<file path="src/rtl/uart_pkg.sv">
// Shared types and line levels for the UART transmit scheduler.
package uart_pkg;

  typedef enum logic [2:0] {
    IDLE,
    SYNC,
    START,
    DATA,
    STOP
  } state_t;

  localparam logic UART_IDLE_LEVEL  = 1'b1;
  localparam logic UART_START_LEVEL = 1'b0;

endpackage

</file>
<file path="src/rtl/rr_arbiter.sv">
// Combinational round-robin arbiter: grants the first requester after ptr,
// wrapping, and reports the winner both one-hot and as an index.
module rr_arbiter #(
  parameter int N = 4
) (
  input  logic [N-1:0]         req,
  input  logic [$clog2(N)-1:0] ptr,
  output logic [N-1:0]         grant,
  output logic [$clog2(N)-1:0] index,
  output logic                 found
);

  localparam int IW = $clog2(N);

  logic [IW-1:0] cand;

  always_comb begin
    // NOTE: every output gets a default before the search so no latch is inferred.
    grant = '0;
    index = '0;
    found = 1'b0;
    cand  = '0;
    for (int k = 1; k <= N; k++) begin
      cand = IW'((int'(ptr) + k) % N);
      if (!found && req[cand]) begin
        found       = 1'b1;
        grant[cand] = 1'b1;
        index       = cand;
      end
    end
  end

endmodule

</file>
<file path="src/rtl/uart_tx_scheduler.sv">
// Round-robin shared UART transmitter: accepts one byte from NUM_REQ sources
// and serialises it as start / DATA_BITS LSB-first / STOP_BITS stop, paced by i_baud_tick.
module uart_tx_scheduler
  import uart_pkg::*;
#(
  parameter int NUM_REQ   = 4,
  parameter int DATA_BITS = 8,
  parameter int STOP_BITS = 1
) (
  input  logic                         i_clk,
  input  logic                         i_rst,
  input  logic                         i_baud_tick,
  input  logic [NUM_REQ-1:0]           i_req_valid,
  input  logic [NUM_REQ*DATA_BITS-1:0] i_req_data,
  output logic [NUM_REQ-1:0]           o_req_ready,
  output logic                         o_tx,
  output logic                         o_busy,
  output logic [$clog2(NUM_REQ)-1:0]   o_grant_id
);

  localparam int IW = $clog2(NUM_REQ);
  localparam int CW = $clog2(DATA_BITS);

  state_t               state;
  logic [DATA_BITS-1:0] shift;
  logic [CW-1:0]        bit_cnt;
  logic                 stop_cnt;
  logic [IW-1:0]        ptr;

  logic [NUM_REQ-1:0]   arb_grant;
  logic [IW-1:0]        arb_index;
  logic                 arb_found;
  logic [DATA_BITS-1:0] sel_data;

  rr_arbiter #(.N(NUM_REQ)) u_arb (
    .req   (i_req_valid),
    .ptr   (ptr),
    .grant (arb_grant),
    .index (arb_index),
    .found (arb_found)
  );

  // Ready is the arbiter grant gated by IDLE, so the byte is taken in the same cycle.
  assign o_req_ready = (state == IDLE) ? arb_grant : '0;
  assign sel_data    = i_req_data[int'(arb_index)*DATA_BITS +: DATA_BITS];

  // NOTE: all state here is sequential, so every assignment uses <= to avoid ordering races.
  always_ff @(posedge i_clk) begin
    if (i_rst) begin
      state      <= IDLE;
      o_tx       <= UART_IDLE_LEVEL;
      o_busy     <= 1'b0;
      o_grant_id <= '0;
      ptr        <= IW'(NUM_REQ - 1);
      shift      <= '0;
      bit_cnt    <= '0;
      stop_cnt   <= 1'b0;
    end else begin
      unique case (state)
        IDLE: begin
          o_tx <= UART_IDLE_LEVEL;
          if (arb_found) begin
            shift      <= sel_data;
            o_grant_id <= arb_index;
            ptr        <= arb_index;
            o_busy     <= 1'b1;
            state      <= SYNC;
          end
        end
        // SYNC waits for a tick so the start bit begins on a bit boundary.
        SYNC: begin
          if (i_baud_tick) begin
            o_tx  <= UART_START_LEVEL;
            state <= START;
          end
        end
        START: begin
          if (i_baud_tick) begin
            o_tx    <= shift[0];
            bit_cnt <= '0;
            state   <= DATA;
          end
        end
        DATA: begin
          if (i_baud_tick) begin
            if (bit_cnt == CW'(DATA_BITS - 1)) begin
              o_tx     <= UART_IDLE_LEVEL;
              stop_cnt <= 1'b0;
              state    <= STOP;
            end else begin
              shift   <= shift >> 1;
              o_tx    <= shift[1];
              bit_cnt <= bit_cnt + 1'b1;
            end
          end
        end
        STOP: begin
          if (i_baud_tick) begin
            if (stop_cnt == 1'(STOP_BITS - 1)) begin
              o_busy <= 1'b0;
              state  <= IDLE;
            end else begin
              stop_cnt <= 1'b1;
            end
          end
        end
        default: state <= IDLE;
      endcase
    end
  end

endmodule
</file>
<file path="config.mk">
export PLATFORM = asap7
export DESIGN_NAME = uart_tx_scheduler
export DESIGN_NICKNAME = d
export VERILOG_FILES = /design/src/rtl/uart_pkg.sv /design/src/rtl/rr_arbiter.sv /design/src/rtl/uart_tx_scheduler.sv
export SDC_FILE = /design/constraint.sdc
export NUM_CORES = 1
export LEC_CHECK = 0
export BUFFER_PORTS_ARGS = -buffer_cell BUFx2_ASAP7_75t_R
export CORE_MARGIN = 2.5
export CORE_UTILIZATION = 59
export CORNER = BC
export DETAILED_ROUTE_END_ITERATION = 6
export HOLD_SLACK_MARGIN = 6.0
export PLACE_DENSITY = 0.92
export SYNTH_ARGS = -nofsm -noshare
export SYNTH_HDL_FRONTEND = slang
export SYNTH_SLANG_ARGS = --single-unit
</file>
<file path="constraint.sdc">
# times in ps, capacitances in fF
create_clock -name i_clk -period 425 [get_ports i_clk]
set_clock_uncertainty 10 [all_clocks]
set_input_delay 63.75 -clock i_clk [delete_from_list [all_inputs] [get_ports i_clk]]
set_output_delay 63.75 -clock i_clk [all_outputs]
set_load 2 [all_outputs]
</file>
Word level (Yosys, flattened, before mapping)

Cells that the tools add are included.

Flip-flop bits (word level): 21
Bits of input ports: 39
Output and inout bits: 8
Logic and storage cells: 120

Add/sub/neg operators: 5
$lt $le $gt $ge: 8
Eq/ne operators: 13
Shift-type cells: 1
Multiplexer cells: 59
Bitwise operators: 3
Reduce and logical (&&, ||, !) cells: 23

Operators with widths:

| cell                                                                                | number |
|---|---|
| 32-bit by 6-bit variable part select with 8-bit output                              | 1 |
| 3-bit 2-to-1 mux                                                                    | 10 |
| 8-bit 2-to-1 mux                                                                    | 3 |
| 1-bit 2-to-1 mux                                                                    | 23 |
| 4-bit 2-to-1 mux                                                                    | 5 |
| 4-bit AND reduction                                                                 | 5 |
| 2-bit != test, second input constant                                                | 8 |
| 8-bit case mux with 2 select lines                                                  | 1 |
| 3-bit case mux with 5 select lines                                                  | 1 |
| 2-bit by 3-bit < comparator with 1-bit output, second input constant                | 4 |
| 4-bit OR                                                                            | 3 |
| 1-bit binary-select mux with 2-bit select                                           | 4 |
| 1-bit demux with 2-bit select                                                       | 4 |
| 2-bit by 1-bit greater-or-equal comparator with 1-bit output, second input constant | 4 |
| 2-bit 2-to-1 mux                                                                    | 4 |
| 2-bit nonzero test                                                                  | 4 |
| 1-bit logical AND                                                                   | 7 |
| 7-bit AND reduction                                                                 | 1 |
| 3-bit by 2-bit equality test with 1-bit output, second input constant               | 2 |
| 3-bit equality test, second input constant                                          | 2 |
| 3-bit case mux with 2 select lines                                                  | 1 |
| 2-bit by 1-bit adder with 2-bit output, second input constant                       | 2 |
| 2-bit adder, second input constant                                                  | 2 |
| 1-bit case mux with 2 select lines                                                  | 2 |
| other kinds (7)                                                                     | 9 |

Depth between registers and ports, before layout

Gate-level depths: netlist (run 1).

Depth in word-level cells: 16
Mapped depth: 8
Gate-level depth less buffers: 6

Modules after synthesis

A second synthesis (run 1) with hierarchy kept.

Cells, all modules: 208
Area, all modules: 23.634 µm²

By module, submodules not included:

| module            | times used | cells an instance | area each (µm²) | sequential area each (µm²) |
|---|---|---|---|---|
| uart_tx_scheduler | 1          | 175               | 20.310          | 5.832 |
| rr_arbiter        | 1          | 33                | 3.324           | 0.000 |

Worst setup path before layout (run 1)

Ideal clock, no wire load.

Kind: in2reg
Start point: input i_req_valid[1]
End point: register shift[6]
Library setup time: 15.1 ps
Data arrival time: 214.6 ps
Data required time: 399.9 ps
Slack: 185.3 ps
Stages on the path: 8
Buffers on the path: 2
Cell sequence: BUFx6f AND2x4 AO21x1 AOI21x1 BUFx6f AND5x2 AO221x1 OA31x2

Cells in the longest elaborated chain, start to end: 15
Elaborated cells between the ends (all ways): 27
Classes of those cells: eq/ne (1); shift (1); mux (18); reduce/logical (7)

RTL lines:

| element                                                | line                    | source |
|---|---|---|
| start: declaration                                     | uart_tx_scheduler.sv:13 | `input logic [NUM_REQ-1:0] i_req_valid,` |
| 1-bit binary-select mux with 2-bit select              | rr_arbiter.sv:25        | `if (!found && req[cand]) begin` |
| 1-bit 2-to-1 mux (not written as such)                 | rr_arbiter.sv:25        |  |
| 1-bit 2-to-1 mux                                       | rr_arbiter.sv:25        |  |
| 1-bit logical NOT                                      | rr_arbiter.sv:25        |  |
| 1-bit logical AND                                      | rr_arbiter.sv:25        |  |
| 1-bit 2-to-1 mux                                       | rr_arbiter.sv:25        |  |
| 1-bit logical NOT                                      | rr_arbiter.sv:25        |  |
| 1-bit logical AND                                      | rr_arbiter.sv:25        |  |
| 1-bit 2-to-1 mux                                       | rr_arbiter.sv:25        |  |
| 1-bit logical NOT                                      | rr_arbiter.sv:25        |  |
| 1-bit logical AND                                      | rr_arbiter.sv:25        |  |
| 2-bit 2-to-1 mux                                       | rr_arbiter.sv:25        |  |
| 32-bit by 6-bit variable part select with 8-bit output | uart_tx_scheduler.sv:45 | `assign sel_data = i_req_data[int'(arb_index)*DATA_BITS +: DATA_BITS];` |
| 8-bit 2-to-1 mux                                       | uart_tx_scheduler.sv:62 | `if (arb_found) begin` |
| 8-bit case mux with 2 select lines                     | uart_tx_scheduler.sv:59 | `unique case (state)` |
| end signal: assignment                                 | uart_tx_scheduler.sv:63 | `shift <= sel_data;` |
| end signal: assignment                                 | uart_tx_scheduler.sv:91 | `shift <= shift >> 1;` |
| end: declaration                                       | uart_tx_scheduler.sv:25 | `logic [DATA_BITS-1:0] shift;` |

Several ways; a longest one is shown, not always the timed one. The select of a mux whose other input is x is not followed.
A chain may end at the register's enable or synchronous reset.

Worst setup path in the final report (run 1)

Start point: register state[1]
End point: output o_req_ready[2]

Cells in the longest elaborated chain, start to end: 2

RTL lines:

| element                  | line                    | source |
|---|---|---|
| start: declaration       | uart_tx_scheduler.sv:24 | `state_t state;` |
| start signal: assignment | uart_tx_scheduler.sv:50 | `state <= IDLE;` |
| start signal: assignment | uart_tx_scheduler.sv:67 | `state <= SYNC;` |
| start signal: assignment | uart_tx_scheduler.sv:74 | `state <= START;` |
| 3-bit logical NOT        | uart_tx_scheduler.sv:44 | `assign o_req_ready = (state == IDLE) ? arb_grant : '0;` |
| 4-bit 2-to-1 mux         | uart_tx_scheduler.sv:44 |  |
| end: declaration         | uart_tx_scheduler.sv:15 | `output logic [NUM_REQ-1:0] o_req_ready,` |

Every way passes these cells.

==> run metrics, run 1 <==
DP HPWL 453 um; vias per cell 7.07; buffer and inverter count on the worst path 1; cell class contributing the biggest share of worst-path delay flip-flops; RSZ-0062 raised after global routing no; worst-margin pin slew 87.6 ps; final net count 287; CTS tree done; GP Congestion 0.507; CTS sink count 20; status finished clean; port bufs 46; Worst-path clk slew 23 ps; WS Path Type flip-flop to output port; share of cells above drive strength 1 0.419; worst r2r src ptr[1]; setup TNS 0 ps; width of the die 11.5 um; Crit. End Element output port; Placement Cell Area 27.6 um2; commonest non-fill, non-tap cell in the layout BUFx2; Tightest Hold Check Type input pin to flip-flop; Clock Tree Buf Depth 2; pins over their slew limit 0; min Tclk post-route 278 ps; Std-Cell Rows 23; Post-CTS Setup Inserts 0; Worst-Skew Late Latency 34 ps; die height 11.5 um; VDD IR max 2.59 mV; Lkg Pwr 16.7 nW; routed wl M3 253 um; M4 routed WL 70 um; GRT overflow 0; DRC Markers 0; max_cap viols 0; Max transition margin 0.726; period utilization 0.655; crit path max fanout 11; full die area 132 um2; Mapped Nets 253; pin count of the biggest net entering global routing 19; mapped cell area 24.8 um2; worst-path cell chain AND3x1, OA211x2, OA21x2, BUFx2; CP arrival 205 ps; # resized after CTS 0; drt total wl 554 um; Hold Path Origin i_rst; pwr dens 7960 nW/um2; Unique masters post-synth 30; #FFs+latches synth 20; Clock Tree Root BUFx2; vias in the first global route 1943; starting DRC count in detailed routing 106; area grow syn2layout 12.5%; post-route cell area 27.9 um2; Initial Util 0.620; DRT Pass-1 Iters 3; Num CTS Buffers 3; I/O pin count 47; Core ar. 39.9 um2; crit start category flip-flop; CP startpoint state[1]; # diodes 0; Hold Fails Final Rpt 0; Detail Route Antenna Nets 0; Syn Area/Cell 0.116 um2; Slowest cell on crit path DFFHQNx1; M2 WL 183 um; first-pass GRT wire length 888 um; setup violators final 0; drt wl/cell 1.90 um; most frequent cells in the layout BUFx2, OA21x2, INVx1; Mapped Cells 214; hold-fix buffers at CTS 0; register area share after synthesis 0.236; Via Count 2064; Syn. warnings 1; Overall Global Routing Usage 0.0495; number of H-tree levels 1; Max Freq 3590 MHz; CP peak stage delay 66 ps; Critical Path RT 351 ps
## kinds of logic after synthesis
| family | count (synthesis) | synth area share |
|---|---|---|
| and+or+nand+nor | 75 | 0.289 |
| AOI/OAI and AO/OA | 74 | 0.351 |
| buffers and inverters | 45 | 0.124 |
| DFF | 20 | 0.236 |
## flip-flops by register name, summed over array words and instances, names as in the netlist
| register | cells |
|---|---|
| bit_cnt | 3 |
| ptr | 2 |
| shift | 8 |
| o_tx | 1 |
| state | 3 |
| o_busy | 1 |
| o_grant_id | 2 |
## layer usage
metal  vias to the layer above  share of wire  global-route usage
M7                           -              0                   0
M6                           0              0                   0
M5                           0          0.085              0.0317
M4                          35           0.13              0.0185
M3                         157           0.46              0.0955
M2                        1037           0.33              0.0962
M1                         835              -                   -
## layout make-up
| class | count | area, um2 |
|---|---|---|
| clock buffers | 3 | 0.219 |
| fillers | 222 | 12.0 |
| inverters | 28 | 1.27 |
| multi-input cells | 149 | 15.8 |
| flip-flops and latches | 20 | 5.83 |
| well taps | 46 | 1.34 |
| repair buffers | 46 | 3.35 |
## worst paths after layout
path / slack (ps) / cells after the start / to
max: 147 / 4 / o_req_ready[2]
min: 38 / 2 / o_busy
max reg2reg: 180 / 6 / shift[2]
min reg2reg: 39 / 2 / o_busy
## power breakdown
part / leakage, nW / switching (W) / internal, W / total (W)
clock network: 0.130 / 0.0000211 / 0.00000969 / 0.0000308
logic: 13.4 / 0.0000483 / 0.0000517 / 0.000100
registers: 3.15 / 0.00000827 / 0.0000827 / 0.0000910
total: 16.7 / 0.0000777 / 0.000144 / 0.000222
## through the flow
stage | utilization | hold slack [ps] | setup slack [ps] | instances | total power, W
2_1_floorplan | - | 37.1 | 185 | 214 | 0.000184
3_3_place_gp | 0.693 | 38.3 | 166 | 289 | 0.000193
3_5_place_dp | 0.693 | 38.3 | 164 | 289 | 0.000194
4_1_cts | 0.698 | 37.4 | 147 | 292 | 0.000222
5_1_grt | 0.698 | 37.8 | 141 | 292 | 0.000229
6_report | 0.698 | 37.8 | 147 | 292 | 0.000222
## cells in the mapped netlist, drive strengths merged
master,number,share of area
AND4,4,0.017
AND5,6,0.035
AOI21,5,0.024
OR2,3,0.011
OA31,6,0.053
NAND2,11,0.041
OA21,26,0.11
OR4,4,0.016
AO33,1,0.0059
NOR2,8,0.028
AND3,22,0.078
OR3,10,0.035
AND2,7,0.027
INV,28,0.051
BUF,17,0.073
AO221,8,0.047
AO32,1,0.0047
OA211,5,0.024
AO21,16,0.057
DFFHQN,20,0.24
OAI21,4,0.019
AO22,2,0.011
(Power assumes the default switching activity.)
==> run 2, diff against run 1 <==
- CORE_UTILIZATION: 59 -> 55
- PLACE_DENSITY: 0.92 -> 0.87
- clock period: 425 -> 260 ps (I/O delays scaled with it)
==> run metrics, run 2 (synthesis results as in run 1) <==
status finished clean (unchanged); port bufs 46 (unchanged); # resized after CTS 0 (unchanged); post-route cell area 28.3 um2 (was 27.9 um2); M2 WL 193 um (was 183 um); largest registers shift: 8 flops, bit_cnt: 3 flops, state: 3 flops (unchanged); max FFs per register 8 (unchanged); Std-Cell Rows 24 (was 23); Via Count 2055 (was 2064); WS Path Type flip-flop to output port (unchanged); length in cells of the worst reg-to-reg path 6 (unchanged); VDD IR max 2.55 mV (was 2.59 mV); # diodes 0 (unchanged); Hold Fails Final Rpt 0 (unchanged); Reg2Reg Setup Slack 20 ps (was 180 ps); Num CTS Buffers 3 (unchanged); die height 11.7 um (was 11.5 um); CP startpoint state[2] (was state[1]); routed wl M3 255 um (was 253 um); Initial Util 0.575 (was 0.620); hold-fix buffers at CTS 0 (unchanged); pin count of the biggest net entering global routing 19 (unchanged); cell class contributing the biggest share of worst-path delay flip-flops (unchanged); crit path max fanout 9 (was 11); Lkg Pwr 17.0 nW (was 16.7 nW); crit start category flip-flop (unchanged); Tightest Hold Check Type input pin to flip-flop (unchanged); worst-path cell chain AND3x1, OA211x2, OA21x2, BUFx2 (unchanged); Detail Route Antenna Nets 0 (unchanged); commonest non-fill, non-tap cell in the layout BUFx2 (unchanged); switch share 0.345 (was 0.350); Crit. End Element output port (unchanged); Post-CTS Setup Inserts 0 (unchanged); RSZ-0062 raised after global routing no (unchanged); CTS sink count 20 (unchanged); Hold Path Origin i_rst (unchanged); pwr dens 13300 nW/um2 (was 7960 nW/um2); pins over their slew limit 0 (unchanged); vias in the first global route 1905 (was 1943); setup violators final 0 (unchanged); Placement Cell Area 28.0 um2 (was 27.6 um2); DP HPWL 460 um (was 453 um); Worst-Skew Late Latency 35 ps (was 34 ps); buffer and inverter count on the worst path 1 (unchanged); Core ar. 43.0 um2 (was 39.9 um2); P_int 0.000246 W (was 0.000144 W); Most flops, register shift (unchanged); period utilization 0.945; combinational power share 0.446 (was 0.451); sequential group share of total power 0.389 (was 0.410); DRC Markers 0 (unchanged); CP peak stage delay 56 ps (was 66 ps); setup TNS 0 ps (unchanged); full die area 137 um2 (was 132 um2); Clock power frac 0.165 (was 0.139); vias per cell 6.90 (was 7.07); Max transition margin 0.728 (was 0.726); P_sw 0.000130 W (was 0.0000777 W); DRT Pass-1 Iters 4 (was 3); r2r endpoint shift[5] (was shift[2]); Hold Path Sink o_busy (unchanged); CTS tree done (unchanged); Max Freq 4070 MHz; Slowest cell on crit path DFFHQNx1 (unchanged); most frequent cells in the layout BUFx2, OA21x2, INVx1 (unchanged); I/O pin count 47 (unchanged); Clock Tree Buf Depth 2 (unchanged); M4 routed WL 63 um (was 70 um); worst-margin pin slew 87.0 ps (was 87.6 ps); max_cap viols 0 (unchanged); Critical Path RT 211 ps (was 351 ps); Overall Global Routing Usage 0.0481 (was 0.0495); first-pass GRT wire length 880 um (was 888 um); starting DRC count in detailed routing 90 (was 106); worst r2r src ptr[0] (was ptr[1]); min Tclk post-route 246 ps; number of H-tree levels 1 (unchanged); drt wl/cell 1.87 um (was 1.90 um); width of the die 11.7 um (was 11.5 um); final net count 290 (was 287); GRT overflow 0 (unchanged); GP Congestion 0.503 (was 0.507); WHS Path Cells 2 (unchanged); share of cells above drive strength 1 0.428 (was 0.419); CP arrival 197 ps (was 205 ps); area grow syn2layout 14.3% (was 12.5%); Clock Tree Root BUFx2 (unchanged); drt total wl 556 um (was 554 um); Worst-path clk slew 25 ps (was 23 ps)
[run 2: layout make-up]
cell class                 instances  area (um2)
multi-input combinational        149        15.8
fill                             237        14.7
sequential                        20        5.83
timing repair buffer              49        3.62
tap                               48        1.40
inverter                          28        1.27
clock buffer                       4       0.335
[run 2: routing by layer]
layer  vias up  share of wire  track usage
M7           -              0            0
M6           0              0            0
M5           0          0.077       0.0260
M4          32           0.11       0.0219
M3         131           0.46       0.0919
M2        1050           0.35       0.0954
M1         842              -            -
[run 2: worst max-delay path by stage]
stage | endpoint | cells after the start
final | o_req_ready[2] | 4
after detailed placement | shift[5] | 6
after global routing | o_req_ready[2] | 4
after CTS | o_req_ready[2] | 4
after global placement | shift[5] | 6
after floorplan | shift[6] | 8
[run 2: worst register-to-register path: stages, from the launching register on]
cell and delay (ps):
DFFHQNx1 63, OR2x2 27, OR2x2 14, AND4x2 45
AND5x1 37, AO221x1 17, OA31x2 20
[run 2: power groups by stage]
stage          combinational [W]  sequential [W]   clock, W
6_report                0.000168        0.000146  0.0000622
5_1_grt                 0.000175        0.000147  0.0000661
4_1_cts                 0.000168        0.000146  0.0000631
3_5_place_dp            0.000167        0.000151          0
3_3_place_gp            0.000166        0.000151          0
2_1_floorplan           0.000156        0.000146          0
[run 2: through the flow]
step	hold WS (ps)	utilization	setup WS, ps	power (W)	cells
floorplan	37.1	-	44.0	0.000301	214
global placement	38.2	0.650	22.4	0.000317	294
detailed placement	38.3	0.650	18.8	0.000319	294
CTS	11.8	0.658	14.6	0.000377	298
global route	11.7	0.658	7.51	0.000388	298
finish	12.2	0.658	14.2	0.000376	298
==> run 3, diff against run 2 <==
- CORE_UTILIZATION: 55 -> 54
- SYNTH_HIERARCHICAL: not set -> 1
- SYNTH_MINIMUM_KEEP_SIZE: not set -> 0
==> run metrics, run 3 <==
Crit path top cell by count OA211x2; Core ar. 40.6 um2 (was 43.0 um2); worst r2r src ptr[0] (unchanged); Most flops, register shift (unchanged); Synth area leader DFFHQNx1 (unchanged); die height 11.6 um (was 11.7 um); Num CTS Buffers 3 (unchanged); full die area 135 um2 (was 137 um2); CTS tree done (unchanged); crit path max fanout 21 (was 9); first-pass GRT wire length 815 um (was 880 um); final net count 293 (was 290); pin count of the biggest net entering global routing 22 (was 19); adder-cell share of the synthesized area 0 (unchanged); register area share after synthesis 0.247 (was 0.236); Critical Path RT 271 ps (was 211 ps); CP arrival 261 ps (was 197 ps); I/O pin count 47 (unchanged); VDD IR max 4.11 mV (was 2.55 mV); Lkg Pwr 16.1 nW (was 17.0 nW); crit start category flip-flop (unchanged); Mapped Cells 208 (was 214); Compound-Gate Fraction of Synth Area 0.337 (was 0.351); most frequent cells in the layout BUFx2, INVx1, OA211x2 (was BUFx2, OA21x2, INVx1); worst-margin pin slew 57.2 ps (was 87.0 ps); starting DRC count in detailed routing 96 (was 90); CP peak stage delay 43 ps (was 56 ps); vias in the first global route 1832 (was 1905); minimum hold slack 15.0 ps (was 12.2 ps); Clock Tree Buf Depth 2 (unchanged); Std-Cell Rows 23 (was 24); DRC Markers 0 (unchanged); DRT Pass-1 Iters 2 (was 4); hold-fix buffers at CTS 0 (unchanged); max_cap viols 0 (unchanged); # diodes 0 (unchanged); GRT overflow 0 (unchanged); #FFs+latches synth 20 (unchanged); CP startpoint ptr[0] (was state[2]); period utilization 0.961 (was 0.945); area grow syn2layout 17.5% (was 14.3%); Syn. warnings 33 (was 1); Max Freq 4000 MHz (was 4070 MHz); XOR/XNOR share of the synthesized area 0 (unchanged); GP Congestion 0.511 (was 0.503); max FFs per register 8 (unchanged); largest family of logic cells by synthesized area compound AO/OA/AOI/OAI gates (unchanged); worst-path cell chain INVx1, INVx2, AO221x1, AO21x1, BUFx6f, NAND2x1, OA211x2, OR3x1, OA211x2, AOI211x1 (was AND3x1, OA211x2, OA21x2, BUFx2); setup violators final 0 (unchanged); FFs w/ async S/R, synth 0 (unchanged); min Tclk post-route 250 ps (was 246 ps); WS Path Type flip-flop to flip-flop (was flip-flop to output port); Via Count 1996 (was 2055); ys flop type DFFHQNx1 (unchanged); Initial Util 0.582 (was 0.575); DP HPWL 428 um (was 460 um); Clock Tree Root BUFx2 (unchanged); RSZ-0062 raised after global routing no (unchanged); Worst-Skew Late Latency 34 ps (was 35 ps); Tightest Hold Check Type input pin to flip-flop (unchanged); share of cells above drive strength 1 0.429 (was 0.428); Max transition margin 0.821 (was 0.728); width of the die 11.6 um (was 11.7 um); largest cells by area after synthesis DFFHQNx1, OA211x2, NAND2x1, INVx1, AOI211x1 (was DFFHQNx1, OA21x2, AND3x1, AO21x1, OA31x2); Unique masters post-synth 27 (was 30); Syn Area/Cell 0.114 um2 (was 0.116 um2); mapped cell area 23.6 um2 (was 24.8 um2); area share of the leading cell type in the synthesized netlist 0.247 (was 0.236); Synth top cells by count INVx1, OA211x2, NAND2x1, DFFHQNx1, OR3x1 (was OA21x2, INVx1, AND3x1, DFFHQNx1, AO21x1); Power, Total 0.000395 W (was 0.000376 W); Hold Path Origin i_rst (unchanged); vias per cell 6.70 (was 6.90); Crit. End Element flip-flop (was output port); drt wl/cell 1.72 um (was 1.87 um); largest registers shift: 8 flops, bit_cnt: 3 flops, state: 3 flops (unchanged); number of H-tree levels 1 (unchanged); drt total wl 513 um (was 556 um); post-synthesis simple-gate area fraction 0.266 (was 0.289); Slowest cell on crit path DFFHQNx1 (unchanged); status finished clean (unchanged); CTS sink count 20 (unchanged); Hold Fails Final Rpt 0 (unchanged); port bufs 46 (unchanged); setup TNS 0 ps (unchanged); pwr dens 14200 nW/um2 (was 13300 nW/um2); pins over their slew limit 0 (unchanged); commonest non-fill, non-tap cell in the layout BUFx2 (unchanged); Overall Global Routing Usage 0.0449 (was 0.0481); Worst-path clk slew 24 ps (was 25 ps); Mapped Nets 247 (was 253); Detail Route Antenna Nets 0 (unchanged); most common cell in the netlist INVx1 (was OA21x2)
## run 3: final timing paths
path	slack, ps	to	cells after the start
hold / removal	15	state[2]	2
setup reg to reg	10	shift[4]	10
hold reg to reg	31	shift[6]	1
setup / recovery	10	shift[4]	10
## run 3: layout make-up
cell class	instances	area [um2]
Clock buffer	3	0.219
Timing Repair Buffer	55	4.20
Fill cell	221	12.8
Multi-Input combinational cell	134	14.3
Sequential cell	20	5.83
Inverter	40	1.91
Tap cell	46	1.34
## run 3: what timing repair did
| action | 4_1_cts | 5_1_grt |
|---|---|---|
| setup buffers | 0 | 1 |
| resized for setup | 0 | 2 |
| endpoints found under the setup margin | 0 | 7 |
## run 3: cell families (layout without fill, tap and decap cells)
kind of cell | count (synthesis) | in the layout
DFF | 20 | 20
AOI/OAI and AO/OA | 66 | 66
and+or+nand+nor | 68 | 68
buffers and inverters | 54 | 98
## run 3: critical path, delay by kind of cell, from the launching register on
kind	cells	cell delay [ps]
flops	1	43
simple gates	2	28
buf+inv	3	46
compound gates	5	104
## run 3: per-layer routing
layer / wire, um / track usage / share of wire
M2: 169 / 0.0864 / 0.33
M3: 235 / 0.0847 / 0.46
M4: 62 / 0.0244 / 0.12
M5: 45 / 0.0249 / 0.088
M6: 0 / 0 / 0
M7: 0 / 0 / 0
## run 3: power breakdown
group	switching, W	internal, W	leakage, nW	total (W)
sequential	0.0000143	0.000139	3.14	0.000153
clock	0.0000343	0.0000158	0.130	0.0000502
combinational	0.0000873	0.000105	12.8	0.000192
total	0.000136	0.000259	16.1	0.000395
## run 3: stage by stage
stage	util	setup slack [ps]	cells	instance area, um2
global placement	0.676	11.7	294	27.4
global route	0.684	3.42	298	27.8
finish	0.684	10.2	298	27.8
CTS	0.681	4.02	297	27.6
floorplan	-	7.59	208	23.6
detailed placement	0.676	7.13	294	27.4
